===== src/rtl/branch_cmp_pipe_if.sv =====
// branch_cmp_pipe_if: operand/control inputs and result/counter outputs of the compare pipe
interface branch_cmp_pipe_if #(parameter int WIDTH = 32, parameter int CNT_W = 16);
  logic             in_valid;
  logic             stall;
  logic             flush;
  logic             clr_cnt;
  logic [WIDTH-1:0] D1;
  logic [WIDTH-1:0] D2;
  logic [3:0]       CMP_CTR;
  logic             out_valid;
  logic             RES_CMP;
  logic [CNT_W-1:0] taken_cnt;
  modport master (output in_valid, stall, flush, clr_cnt, D1, D2, CMP_CTR,
                  input  out_valid, RES_CMP, taken_cnt);
  modport slave  (input  in_valid, stall, flush, clr_cnt, D1, D2, CMP_CTR,
                  output out_valid, RES_CMP, taken_cnt);
endinterface


===== src/rtl/branch_cmp_pipe.sv =====
// branch_cmp_pipe: 1- or 2-stage branch condition evaluator with saturating taken counter
module branch_cmp_pipe #(
  parameter int WIDTH  = 32,
  parameter int STAGES = 1,
  parameter int CNT_W  = 16
) (
  input logic             clk,
  input logic             rst_n,
  branch_cmp_pipe_if.slave bus
);
  function automatic logic cmp(input logic [WIDTH-1:0] a, input logic [WIDTH-1:0] b,
                               input logic [3:0] c);
    logic n, z;
    n = a[WIDTH-1];
    z = (a == '0);
    case (c)
      4'b0110: return a == b;
      4'b0001: return a != b;
      4'b0010: return !n;
      4'b0011: return !n && !z;
      4'b0100: return n || z;
      4'b0101: return n;
      4'b1000: return $signed(a) <  $signed(b);
      4'b1001: return $signed(a) >= $signed(b);
      4'b1010: return a <  b;
      4'b1011: return a >= b;
      default: return 1'b0;
    endcase
  endfunction
  logic             s_v;
  logic [WIDTH-1:0] s_d1, s_d2;
  logic [3:0]       s_ctr;
  // Evaluation source: raw inputs for one stage, registered operands for two
  generate
    if (STAGES == 2) begin : g_two
      always_ff @(posedge clk or negedge rst_n)
        if (!rst_n) begin
          s_v   <= 1'b0;
          s_d1  <= '0;
          s_d2  <= '0;
          s_ctr <= '0;
        end else if (bus.flush) begin
          s_v <= 1'b0;
        end else if (!bus.stall) begin
          s_v   <= bus.in_valid;
          s_d1  <= bus.D1;
          s_d2  <= bus.D2;
          s_ctr <= bus.CMP_CTR;
        end
    end else begin : g_one
      assign s_v   = bus.in_valid;
      assign s_d1  = bus.D1;
      assign s_d2  = bus.D2;
      assign s_ctr = bus.CMP_CTR;
    end
  endgenerate
  always_ff @(posedge clk or negedge rst_n)
    if (!rst_n) begin
      bus.out_valid <= 1'b0;
      bus.RES_CMP   <= 1'b0;
    end else if (bus.flush) begin
      bus.out_valid <= 1'b0;
      bus.RES_CMP   <= 1'b0;
    end else if (!bus.stall) begin
      bus.out_valid <= s_v;
      bus.RES_CMP   <= s_v && cmp(s_d1, s_d2, s_ctr);
    end
  always_ff @(posedge clk or negedge rst_n)
    if (!rst_n) bus.taken_cnt <= '0;
    else if (bus.clr_cnt) bus.taken_cnt <= '0;
    else if (bus.out_valid && bus.RES_CMP && !bus.stall && !bus.flush && !(&bus.taken_cnt))
      bus.taken_cnt <= bus.taken_cnt + 1'b1;
endmodule


===== src/flat_wrapper.sv =====
// flat-port wrapper written by rule: the top's interface ports become plain ports
module branch_cmp_pipe_flat 
#(
  parameter int WIDTH  = 32,
  parameter int STAGES = 1,
  parameter int CNT_W  = 16
)
  (clk, rst_n, bus_in_valid, bus_stall, bus_flush, bus_clr_cnt, bus_D1, bus_D2, bus_CMP_CTR, bus_out_valid, bus_RES_CMP, bus_taken_cnt);
  branch_cmp_pipe_if #(.WIDTH(WIDTH), .CNT_W(CNT_W)) bus_i ();
  input logic clk;
  input logic rst_n;
  input wire logic [$bits(bus_i.in_valid)-1:0] bus_in_valid;
  input wire logic [$bits(bus_i.stall)-1:0] bus_stall;
  input wire logic [$bits(bus_i.flush)-1:0] bus_flush;
  input wire logic [$bits(bus_i.clr_cnt)-1:0] bus_clr_cnt;
  input wire logic [$bits(bus_i.D1)-1:0] bus_D1;
  input wire logic [$bits(bus_i.D2)-1:0] bus_D2;
  input wire logic [$bits(bus_i.CMP_CTR)-1:0] bus_CMP_CTR;
  output wire logic [$bits(bus_i.out_valid)-1:0] bus_out_valid;
  output wire logic [$bits(bus_i.RES_CMP)-1:0] bus_RES_CMP;
  output wire logic [$bits(bus_i.taken_cnt)-1:0] bus_taken_cnt;
  assign bus_i.in_valid = bus_in_valid;
  assign bus_i.stall = bus_stall;
  assign bus_i.flush = bus_flush;
  assign bus_i.clr_cnt = bus_clr_cnt;
  assign bus_i.D1 = bus_D1;
  assign bus_i.D2 = bus_D2;
  assign bus_i.CMP_CTR = bus_CMP_CTR;
  assign bus_out_valid = bus_i.out_valid;
  assign bus_RES_CMP = bus_i.RES_CMP;
  assign bus_taken_cnt = bus_i.taken_cnt;
  branch_cmp_pipe #(.WIDTH(WIDTH), .STAGES(STAGES), .CNT_W(CNT_W)) u_core (.clk(clk), .rst_n(rst_n), .bus(bus_i));
endmodule

===== config.mk =====
export PLATFORM = asap7
export DESIGN_NAME = branch_cmp_pipe_flat
export DESIGN_NICKNAME = d
export VERILOG_FILES = /design/src/rtl/branch_cmp_pipe_if.sv /design/src/rtl/branch_cmp_pipe.sv /design/src/flat_wrapper.sv
export SDC_FILE = /design/constraint.sdc
export NUM_CORES = 1
export LEC_CHECK = 0
export ABC_AREA = 1
export BUFFER_PORTS_ARGS = -buffer_cell BUFx2_ASAP7_75t_R
export CAP_MARGIN = 20
export CORE_MARGIN = 1.5
export CORE_UTILIZATION = 50
export CORNER = BC
export DETAILED_ROUTE_END_ITERATION = 16
export PLACE_DENSITY = 0.78
export SYNTH_ARGS = -nofsm -noshare
export SYNTH_HDL_FRONTEND = slang
export SYNTH_SLANG_ARGS = --single-unit

===== constraint.sdc =====
# times in ps, capacitances in fF
create_clock -name clk -period 570 [get_ports clk]
set_input_delay 28.5 -clock clk [delete_from_list [all_inputs] [get_ports clk]]
set_output_delay 28.5 -clock clk [all_outputs]
set_load 2 [all_outputs]

==> impl_metrics.env, run 1 <==
export IMPL_share_comb_of_total_power_pct=57.5
export IMPL_filler_cell_count=497
export IMPL_crit_required_ps=592
export IMPL_drt_wl_total_um=765
export IMPL_clock_sink_count=18
export IMPL_post_synth_top_area_fraction_pct=16.63
export IMPL_hold_path_class="in2reg"
export IMPL_post_cts_resize_count=0
export IMPL_power_leakage_nw=27.93
export IMPL_drt_drc_violations_left=0
export IMPL_critical_path_top_delay_family="simple AND/OR/NAND/NOR gates"
export IMPL_min_period_ps=234.9
export IMPL_hold_viol=0
export IMPL_gp_routability_congestion=0.5202
export IMPL_post_synth_inst_count=385
export IMPL_floorplan_rows=33
export IMPL_crit_path_max_fanout=13
export IMPL_path_buf_inv=1
export IMPL_timing_fmax_ghz=4.257
export IMPL_floorplan_initialDensity_pct=51.08
export IMPL_globalRouteOverflowTotal=0
export IMPL_ant_diodes=0
export IMPL_clockPowerShare_pct=22.7
export IMPL_synth_ff_type="DFFASRHQNx1_ASAP7_75t_R"
export IMPL_floorplan_die_height_um=12.06
export IMPL_post_layout_total_power_mw=0.1321
export IMPL_cell_variety_after_synth=38
export IMPL_place_area_um2=49.70
export IMPL_worst_slew_slack_as_a_fraction_of_its_limit_pct=81.75
export IMPL_postSynthRegisterBits=18
export IMPL_report_final_slew_viol_count=0
export IMPL_yosysMostFrequentCell="NOR2x1_ASAP7_75t_R"
export IMPL_numPlacedInstances=553
export IMPL_ys_warn_count=1
export IMPL_cts_htree_levels=1
export IMPL_grt_pass1_wl_um=1351
export IMPL_ys_top_cells_by_area="DFFASRHQNx1_ASAP7_75t_R, NOR2x1_ASAP7_75t_R, NAND2x1_ASAP7_75t_R"
export IMPL_stdcell_area_um2=50.17
export IMPL_setup_worst_path_start_class="flop"
export IMPL_power_frac_seq_pct=19.7
export IMPL_power_switching_fraction_pct=43.51
export IMPL_grt_max_degree=19
export IMPL_syn_area_um2=41.04
export IMPL_crit_slowest_cell="DFFASRHQNx1_ASAP7_75t_R"
export IMPL_first_global_vias=3329
export IMPL_final_setup_tns_ps=0
export IMPL_die_w_um=12.06
export IMPL_pin_count=92
export IMPL_wl_m2_um=254
export IMPL_routed_wl_m4_um=76
export IMPL_place_port_buffers=91
export IMPL_layout_cells_non_filler=558
export IMPL_final_setup_skew_ps=2.997
export IMPL_core_area_um2=80.35
export IMPL_routed_via_density=5.685
export IMPL_cellInternalPower_mw=0.07460
export IMPL_design_die_area_um2=145.4
export IMPL_crit_arrival_ps=257
export IMPL_power_density_cell_area_nw_per_um2=2633
export IMPL_antenna_left=0
export IMPL_clkTransAtPathRegs_ps=23
export IMPL_timing_max_cap_violations=0
export IMPL_synth_largest_area_cell="DFFASRHQNx1_ASAP7_75t_R"
export IMPL_detailroute_wirelength_m3_um=366
export IMPL_synthTopCellsByCount="NOR2x1_ASAP7_75t_R, INVx1_ASAP7_75t_R, NAND2x1_ASAP7_75t_R, OAI21x1_ASAP7_75t_R, AOI21x1_ASAP7_75t_R"
export IMPL_tritoncts_num_buffers=3
export IMPL_nNetsFinal=567
export IMPL_syn2layout_area_growth_pct=22.24
export IMPL_setup_worst_path_end_class="flop"
export IMPL_place_detailed_hpwl_um=720.3
export IMPL_initialDrtViolationCount=31
export IMPL_drt_pass1_iterations=2
export IMPL_layout_drive_gt1_share_pct=31.50
export IMPL_clk_root_buffer_cell="BUFx2_ASAP7_75t_R"
export IMPL_grt_usage_pct=6.645
export IMPL_peakVddDrop_v=0.0005776
export IMPL_clock_latency_on_the_worst_skew_pair_ps=34
export IMPL_final_min_period_over_clock_period_pct=41.21
export IMPL_worst_pin_slew_ps=58.40
export IMPL_cts_tree="built"
export IMPL_synthesis_area_per_instance_um2=0.1066
export IMPL_grt_setup_unrepaired="false"
export IMPL_route_detailed_wl_per_inst_um=1.371
export IMPL_status="finished, final reports clean"
export IMPL_timing_critical_path_cells="NOR2x2 -> AND2x4 -> AND4x2 -> AND2x4 -> NAND2x2 -> NAND2x2 -> INVx5 -> NAND2x1 -> AND2x2 -> OA21x2"
export IMPL_synth_async_sr_flop_share_pct=100.0
export IMPL_layout_area_seq_um2=6.823
export IMPL_synth_seq_area_share_pct=16.63
export IMPL_timing_final_setup_violations=0
export IMPL_worst_setup_path_type="reg2reg"
export IMPL_routed_via_count=3172
export IMPL_clock_tree_buffer_depth=2
export IMPL_combined_area_of_the_multi_input_logic_cells_um2=29.87
export IMPL_timing_critical_path_slowest_cell_delay_ps=56
export IMPL_switching_power_mw=0.05747
[cell families after synthesis]
| family | share of synthesized area [%] |
|---|---|
| simple gates | 42.27 |
| compound gates | 18.76 |
| other cells | 0.1066 |
| flops | 16.63 |
| xor+xnor | 11.76 |
| buf+inv | 10.48 |
[what timing repair did]
| action | CTS | global route |
|---|---|---|
| hold buffers | 1 | 0 |
| endpoints found under the setup margin | 0 | 0 |
| setup buffers | 0 | 0 |
| endpoints found under the hold margin | 18 | 0 |
[worst paths after layout]
| path | from | end | slack (ps) | cells past startpoint |
|---|---|---|---|---|
| max | u_core.bus.taken_cnt[1] | u_core.bus.taken_cnt[14] | 335 | 10 |
| min | bus_clr_cnt | u_core.bus.taken_cnt[15] | 5 | 2 |
| max reg2reg | u_core.bus.taken_cnt[1] | u_core.bus.taken_cnt[14] | 335 | 10 |
| min reg2reg | u_core.bus.taken_cnt[15] | u_core.bus.taken_cnt[15] | 41 | 1 |
| max in group asynchronous | rst_n | u_core.bus.taken_cnt[5] | 547 | 2 |
| min in group asynchronous | rst_n | u_core.bus.taken_cnt[12] | 10 | 2 |
[cell type report]
| cell class | instances | area share (%) |
|---|---|---|
| multi-input cells | 280 | 59.55 |
| flip-flops and latches | 18 | 13.60 |
| repair buffers | 92 | 13.37 |
| inverters | 80 | 7.294 |
| well taps | 66 | 3.836 |
| tie cells | 18 | 1.569 |
| clock buffers | 4 | 0.7847 |
[power by group through the flow]
stage	registers, mW	logic (mW)	clock network (mW)
floorplan	0.0270	0.0540	0
global placement	0.0270	0.0753	0
detailed placement	0.0270	0.0764	0
CTS	0.0261	0.0766	0.0307
global route	0.0261	0.0802	0.0318
finish	0.0261	0.0760	0.0300
[metrics by stage]
step	util (%)	hold WS, ps	setup WS, ps
after floorplan	-	11.60	349.5
after global placement	61.86	36.27	342.7
after detailed placement	61.86	36.75	339.8
after CTS	62.44	4.173	336.3
after global routing	62.44	3.798	328.4
final	62.44	5.010	335.1
[cells in the final DEF, fill, tap and decap left out]
cell type                Yosys  layout
INVx5_ASAP7_75t_R            1       1
OAI21x1_ASAP7_75t_R         26      26
OAI22x1_ASAP7_75t_R          1       1
NAND2x2_ASAP7_75t_R          4       4
DFFASRHQNx1_ASAP7_75t_R     18      18
BUFx2_ASAP7_75t_R            4      95
AND3x2_ASAP7_75t_R           4       4
AOI211x1_ASAP7_75t_R         3       3
AOI22x1_ASAP7_75t_R          2       2
XNOR2x2_ASAP7_75t_R         19      19
TIEHIx1_ASAP7_75t_R          1      18
XOR2x2_ASAP7_75t_R          10      10
INVx1_ASAP7_75t_R           75      75
INVx2_ASAP7_75t_R            2       2
NOR2x1_ASAP7_75t_R          78      78
XNOR2x1_ASAP7_75t_R          1       1
AO21x1_ASAP7_75t_R           4       4
OR4x1_ASAP7_75t_R            3       3
NOR2x2_ASAP7_75t_R           1       1
NAND2x1_ASAP7_75t_R         63      63
OR5x1_ASAP7_75t_R            1       1
AND5x1_ASAP7_75t_R           1       1
OA211x2_ASAP7_75t_R          2       2
AND4x1_ASAP7_75t_R           1       1
OR3x1_ASAP7_75t_R            1       1
OA21x2_ASAP7_75t_R           2       2
NAND3x2_ASAP7_75t_R          1       1
AND3x1_ASAP7_75t_R          12      12
AND2x2_ASAP7_75t_R           6       6
NOR3x1_ASAP7_75t_R           2       2
AND2x4_ASAP7_75t_R           2       2
INVx3_ASAP7_75t_R            1       1
BUFx8_ASAP7_75t_R            0       1
AOI21x1_ASAP7_75t_R         25      25
AND4x2_ASAP7_75t_R           3       3
INVx4_ASAP7_75t_R            1       1
NAND3x1_ASAP7_75t_R          2       2
[registers in the layout, indices dropped and copies added, names as in the netlist]
signal,count
u_core.bus.taken_cnt,16
u_core.bus.RES_CMP,1
u_core.bus.out_valid,1
[layer usage]
layer  up-vias  part of all wire [%]  track usage [%]
M3         149                    48            13.50
M6           0                     0                0
M4          55                   9.9            2.892
M5           0                   8.8            3.369
M7           -                     0                0
M2        1593                    33            12.65
M1        1375                     -                -
(Power assumes the default switching activity.)
==> run 2, diff against run 1 <==
--- a/config.mk
+++ b/config.mk
@@ -9,10 +9,10 @@
 export BUFFER_PORTS_ARGS = -buffer_cell BUFx2_ASAP7_75t_R
 export CAP_MARGIN = 20
 export CORE_MARGIN = 1.5
-export CORE_UTILIZATION = 50
+export CORE_UTILIZATION = 49
 export CORNER = BC
 export DETAILED_ROUTE_END_ITERATION = 16
-export PLACE_DENSITY = 0.78
+export PLACE_DENSITY = 0.79
 export SYNTH_ARGS = -nofsm -noshare
 export SYNTH_HDL_FRONTEND = slang
 export SYNTH_SLANG_ARGS = --single-unit
==> constraint.sdc (replaced) <==
# times in ps, capacitances in fF
create_clock -name clk -period 200 [get_ports clk]
set_input_delay 10 -clock clk [delete_from_list [all_inputs] [get_ports clk]]
set_output_delay 10 -clock clk [all_outputs]
set_load 2 [all_outputs]
==> impl_metrics.env, run 2 (same netlist as run 1, synthesis figures left out) <==
export IMPL_status="complete, but fails checks"
export IMPL_failed_checks="setup timing"
export IMPL_power_density_cell_area_nw_per_um2=7178
export IMPL_route_detailed_wl_per_inst_um=1.369
export IMPL_nNetsFinal=602
export IMPL_cts_tree="built"
export IMPL_final_min_period_over_clock_period_pct=107.4
export IMPL_hold_viol=0
export IMPL_drt_wl_total_um=812
export IMPL_setup_worst_path_end_class="flop"
export IMPL_registers_top_by_ff_count="u_core.bus.taken_cnt"
export IMPL_place_area_um2=51.98
export IMPL_wl_m2_um=263
export IMPL_syn2layout_area_growth_pct=29.91
export IMPL_report_final_slew_viol_count=0
export IMPL_post_route_util_pct=65.57
export IMPL_core_area_um2=81.31
export IMPL_hold_path_class="in2async"
export IMPL_setup_worst_path_start_class="flop"
export IMPL_routed_via_count=3313
export IMPL_grt_setup_unrepaired="true"
export IMPL_die_w_um=12.15
export IMPL_design_die_area_um2=147.7
export IMPL_clock_latency_on_the_worst_skew_pair_ps=33
export IMPL_global_route_usage_m4_pct=2.620
export IMPL_most_common_layout_cells="BUFx2_ASAP7_75t_R, NOR2x1_ASAP7_75t_R, INVx1_ASAP7_75t_R"
export IMPL_drt_pass1_iterations=4
export IMPL_grt_max_degree=19
export IMPL_peakVddDrop_v=0.001788
export IMPL_gp_routability_congestion=0.5341
export IMPL_place_port_buffers=91
export IMPL_first_global_vias=3406
export IMPL_timing_final_setup_violations=14
export IMPL_place_detailed_hpwl_um=745.6
export IMPL_timing_max_cap_violations=0
export IMPL_hold_slack_final_ps=2.969
export IMPL_initialDrtViolationCount=12
export IMPL_drt_drc_violations_left=0
export IMPL_groute_layer_m3_usage_pct=14.35
export IMPL_min_period_ps=214.8
export IMPL_worst_setup_path_type="reg2reg"
export IMPL_grt_usage_pct=6.822
export IMPL_crit_required_ps=221
export IMPL_grt_pass1_wl_um=1395
export IMPL_layout_drive_gt1_share_pct=36.62
export IMPL_worst_pin_slew_ps=59.10
export IMPL_floorplan_die_height_um=12.15
export IMPL_routed_wl_m4_um=80
export IMPL_cts_htree_levels=1
export IMPL_routed_via_density=5.587
export IMPL_gr_max_usage_layer="M3"
export IMPL_clkTransAtPathRegs_ps=23
export IMPL_dpl_worst_slack_ps=-13.43
export IMPL_crit_path_max_fanout=7
export IMPL_tritoncts_num_buffers=3
export IMPL_antenna_left=0
export IMPL_clock_sink_count=18
export IMPL_power_leakage_nw=31.80
export IMPL_fraction_of_m2_tracks_used_by_global_routing_pct=13.02
export IMPL_clk_root_buffer_cell="BUFx2_ASAP7_75t_R"
export IMPL_floorplan_initialDensity_pct=50.48
export IMPL_crit_arrival_ps=236
export IMPL_pin_count=92
export IMPL_largest_registers="u_core.bus.taken_cnt: 16 flops, u_core.bus.RES_CMP: 1 flops, u_core.bus.out_valid: 1 flops"
export IMPL_ant_diodes=0
export IMPL_worst_slew_slack_as_a_fraction_of_its_limit_pct=81.53
export IMPL_final_setup_skew_ps=2.529
export IMPL_clock_tree_buffer_depth=2
export IMPL_timing_fmax_ghz=4.656
export IMPL_floorplan_rows=33
export IMPL_detailroute_wirelength_m3_um=397
export IMPL_layout_cells_most_common="BUFx2_ASAP7_75t_R"
export IMPL_largest_register_ff_count=16
export IMPL_post_layout_total_power_mw=0.3827
export IMPL_globalRouteOverflowTotal=0
export IMPL_stdcell_area_um2=53.32
export IMPL_final_setup_worst_slack_ps=-14.80
run 2: layout make-up:
cell class              count  area, um2
flip-flops and latches     18      6.823
clock buffers               4     0.3937
repair buffers            126      9.564
tie cells                  18     0.7873
multi-input cells         280      30.11
well taps                  66      1.925
fillers                   480      27.99
repair inverters            1    0.05832
inverters                  80      3.660
run 2: what timing repair did:
item                                   4_1_cts  5_1_grt
gates cloned                                 1        0
setup endpoints to repair                   14       14
endpoints found under the hold margin       25        0
setup buffers                                0        0
resized for setup                            1        2
pin swaps                                    4        2
hold buffers                                 9        0
run 2: final timing paths:
path | to | depth (start not counted) | from | slack, ps
max | u_core.bus.taken_cnt[6] | 10 | u_core.bus.taken_cnt[8] | -15
min | u_core.bus.taken_cnt[15] | 3 | rst_n | 3
max reg2reg | u_core.bus.taken_cnt[6] | 10 | u_core.bus.taken_cnt[8] | -15
min reg2reg | u_core.bus.taken_cnt[15] | 1 | u_core.bus.taken_cnt[15] | 40
max in group asynchronous | u_core.bus.taken_cnt[0] | 3 | rst_n | 183
min in group clk | u_core.bus.RES_CMP | 5 | bus_flush | 10
run 2: metal layers:
| metal | vias to the layer above | part of all wire [%] |
|---|---|---|
| M7 | - | 0 |
| M6 | 0 | 0 |
| M5 | 2 | 8.6 |
| M4 | 55 | 9.9 |
| M3 | 156 | 49 |
| M2 | 1655 | 32 |
| M1 | 1445 | - |
run 2: per-stage QoR:
stage / setup TNS [ps] / std cells
after CTS: -94.67 / 593
after global routing: -216.4 / 593
after global placement: -37.60 / 579
final: -145.0 / 593
after detailed placement: -68.79 / 579
after floorplan: -177.9 / 402
run 2: critical path, cell delays in order, from the launching register on:
cell and delay, ps:
DFFASRHQNx1_ASAP7_75t_R 49, INVx2_ASAP7_75t_R 9, AND3x1_ASAP7_75t_R 19, AND4x2_ASAP7_75t_R 28, AND2x4_ASAP7_75t_R 16, NAND2x2_ASAP7_75t_R 8
NAND2x2_ASAP7_75t_R 17, INVx5_ASAP7_75t_R 14, NAND2x2_ASAP7_75t_R 11, XOR2x2_ASAP7_75t_R 21, NOR2x1_ASAP7_75t_R 7
run 2: where the power goes:
group	internal, mW	total [mW]	switching (mW)
Clock	0.0428	0.0859	0.0431
Sequential	0.0741	0.0743	0.000188
Combinational	0.100	0.223	0.122
Total	0.217	0.383	0.166
==> run 3, diff against run 2 <==
==> constraint.sdc (replaced) <==
# times in ps, capacitances in fF
create_clock -name clk -period 200 [get_ports clk]
set_input_delay 10 -clock clk [delete_from_list [all_inputs] [get_ports clk]]
set_output_delay 10 -clock clk [all_outputs]
set_load 5 [all_outputs]
==> impl_metrics.env, run 3 (same netlist as run 1, synthesis figures left out) <==
export IMPL_layout_cells_most_common="BUFx2_ASAP7_75t_R"
export IMPL_critPathMostFrequentCell="NAND2x2_ASAP7_75t_R"
export IMPL_filler_cell_count=464
export IMPL_worst_pin_slew_ps=60.37
export IMPL_registers_top_by_ff_count="u_core.bus.taken_cnt"
export IMPL_crit_slowest_cell="DFFASRHQNx1_ASAP7_75t_R"
export IMPL_die_w_um=12.15
export IMPL_hold_slack_final_ps=2.436
export IMPL_grt_max_degree=19
export IMPL_clkTransAtPathRegs_ps=25
export IMPL_nNetsFinal=605
export IMPL_layout_drive_gt1_share_pct=37.17
export IMPL_tritoncts_num_buffers=3
export IMPL_floorplan_rows=33
export IMPL_final_setup_worst_slack_ps=-14.76
export IMPL_design_die_area_um2=147.7
export IMPL_cts_tree="built"
export IMPL_status="complete, but fails checks"
export IMPL_clock_latency_on_the_worst_skew_pair_ps=34
export IMPL_setup_worst_path_end_class="flop"
export IMPL_hold_viol=0
export IMPL_place_port_buffers=91
export IMPL_initialDrtViolationCount=25
export IMPL_report_final_slew_viol_count=0
export IMPL_stdcell_area_um2=53.60
export IMPL_globalRouteOverflowTotal=0
export IMPL_place_area_um2=51.82
export IMPL_peakVddDrop_v=0.002198
export IMPL_cts_htree_levels=1
export IMPL_grt_usage_pct=6.818
export IMPL_routed_via_density=5.577
export IMPL_hold_path_class="in2async"
export IMPL_layout_area_seq_um2=6.823
export IMPL_core_area_um2=81.31
export IMPL_worst_setup_path_type="reg2reg"
export IMPL_final_min_period_over_clock_period_pct=107.4
export IMPL_timing_final_setup_violations=14
export IMPL_crit_required_ps=222
export IMPL_most_common_layout_cells="BUFx2_ASAP7_75t_R, NOR2x1_ASAP7_75t_R, INVx1_ASAP7_75t_R"
export IMPL_largest_registers="u_core.bus.taken_cnt: 16 flops, u_core.bus.RES_CMP: 1 flops, u_core.bus.out_valid: 1 flops"
export IMPL_power_density_cell_area_nw_per_um2=7168
export IMPL_antenna_left=0
export IMPL_final_setup_tns_ps=-155.3
export IMPL_worst_slew_slack_as_a_fraction_of_its_limit_pct=81.14
export IMPL_crit_path_max_fanout=7
export IMPL_grt_setup_unrepaired="true"
export IMPL_floorplan_initialDensity_pct=50.48
export IMPL_failed_checks="setup timing"
export IMPL_r2r_setup_slack_ps=-15
export IMPL_layout_cells_non_filler=596
export IMPL_gp_routability_congestion=0.5222
export IMPL_floorplan_die_height_um=12.15
export IMPL_drt_pass1_iterations=2
export IMPL_final_setup_skew_ps=3.139
export IMPL_clock_tree_buffer_depth=2
export IMPL_numPlacedInstances=577
export IMPL_routed_via_count=3324
export IMPL_largest_register_ff_count=16
export IMPL_clk_root_buffer_cell="BUFx2_ASAP7_75t_R"
export IMPL_timing_fmax_ghz=4.656
export IMPL_timing_critical_path_slowest_cell_delay_ps=48
export IMPL_ant_diodes=0
export IMPL_post_layout_total_power_mw=0.3842
export IMPL_setup_worst_path_start_class="flop"
export IMPL_timing_max_cap_violations=0
export IMPL_grt_pass1_wl_um=1395
export IMPL_route_detailed_wl_per_inst_um=1.357
export IMPL_syn2layout_area_growth_pct=30.59
export IMPL_power_leakage_nw=32.35
export IMPL_combined_area_of_the_multi_input_logic_cells_um2=30.05
export IMPL_clock_sink_count=18
export IMPL_timing_critical_path_cells="NOR2x1 -> AND3x1 -> AND4x2 -> AND2x4 -> NAND2x2 -> NAND2x2 -> INVx5 -> NAND2x2 -> AND2x2 -> OA21x2"
export IMPL_crit_arrival_ps=237
export IMPL_drt_drc_violations_left=0
export IMPL_min_period_ps=214.8
export IMPL_pin_count=92
export IMPL_drt_wl_total_um=809
export IMPL_first_global_vias=3457
export IMPL_place_detailed_hpwl_um=752.9
==> run 3: cell types whose count changed in the layout (fill, tap and decap cells not counted), sizes merged <==
cell / change
BUF: +3
==> run 3: power breakdown <==
part	switching (mW)	internal [mW]	total (mW)	leakage, nW
Sequential	0.000212	0.0741	0.0743	1.79
Clock	0.0441	0.0428	0.0869	0.283
Combinational	0.123	0.100	0.223	30.3
Total	0.167	0.217	0.384	32.3
==> run 3: cell type report <==
cell class,count,area share [%]
multi-input combinational,280,56.07
timing repair buffer,129,18.44
sequential,18,12.73
inverter,80,6.855
tap,66,3.591
tie,18,1.469
clock buffer,4,0.7345
timing repair inverter,1,0.1088
==> run 3: what timing repair did <==
item | 4_1_cts | 5_1_grt
hold buffers | 9 | 0
gates cloned | 1 | 0
pin swaps | 5 | 6
setup buffers | 4 | 1
endpoints found under the setup margin | 15 | 16
resized for setup | 4 | 0
endpoints found under the hold margin | 25 | 0
==> run 3: layer usage <==
layer  GRT usage, %  wire, um
M2            12.48       257
M3            14.49       401
M4            3.369        87
M5            2.836        62
M6                0         0
M7                0         0
==> run 3: worst paths after layout <==
path / startpoint / to / cells past startpoint
max in group asynchronous: rst_n / u_core.bus.taken_cnt[1] / 3
setup reg to reg: u_core.bus.taken_cnt[6] / u_core.bus.taken_cnt[14] / 10
hold / removal: rst_n / u_core.bus.taken_cnt[14] / 3
min in group clk: bus_flush / u_core.bus.out_valid / 4
hold reg to reg: u_core.bus.taken_cnt[15] / u_core.bus.taken_cnt[15] / 1
setup / recovery: u_core.bus.taken_cnt[6] / u_core.bus.taken_cnt[14] / 10
==> run 3: through the flow <==
stage | worst slack, ps | utilization [%]
after floorplan | -21.23 | -
after detailed placement | -15.88 | 63.73
after global routing | -20.42 | 65.91
final | -14.76 | 65.91
after global placement | -12.42 | 63.73
after CTS | -13.81 | 65.81
==> run 3: worst max-delay path, delay by kind of cell (launching register included) <==
| kind | cells | cell delay, ps |
|---|---|---|
| and+or+nand+nor | 8 | 124 |
| buffers and inverters | 1 | 13 |
| AOI/OAI and AO/OA | 1 | 15 |
| DFF | 1 | 48 |
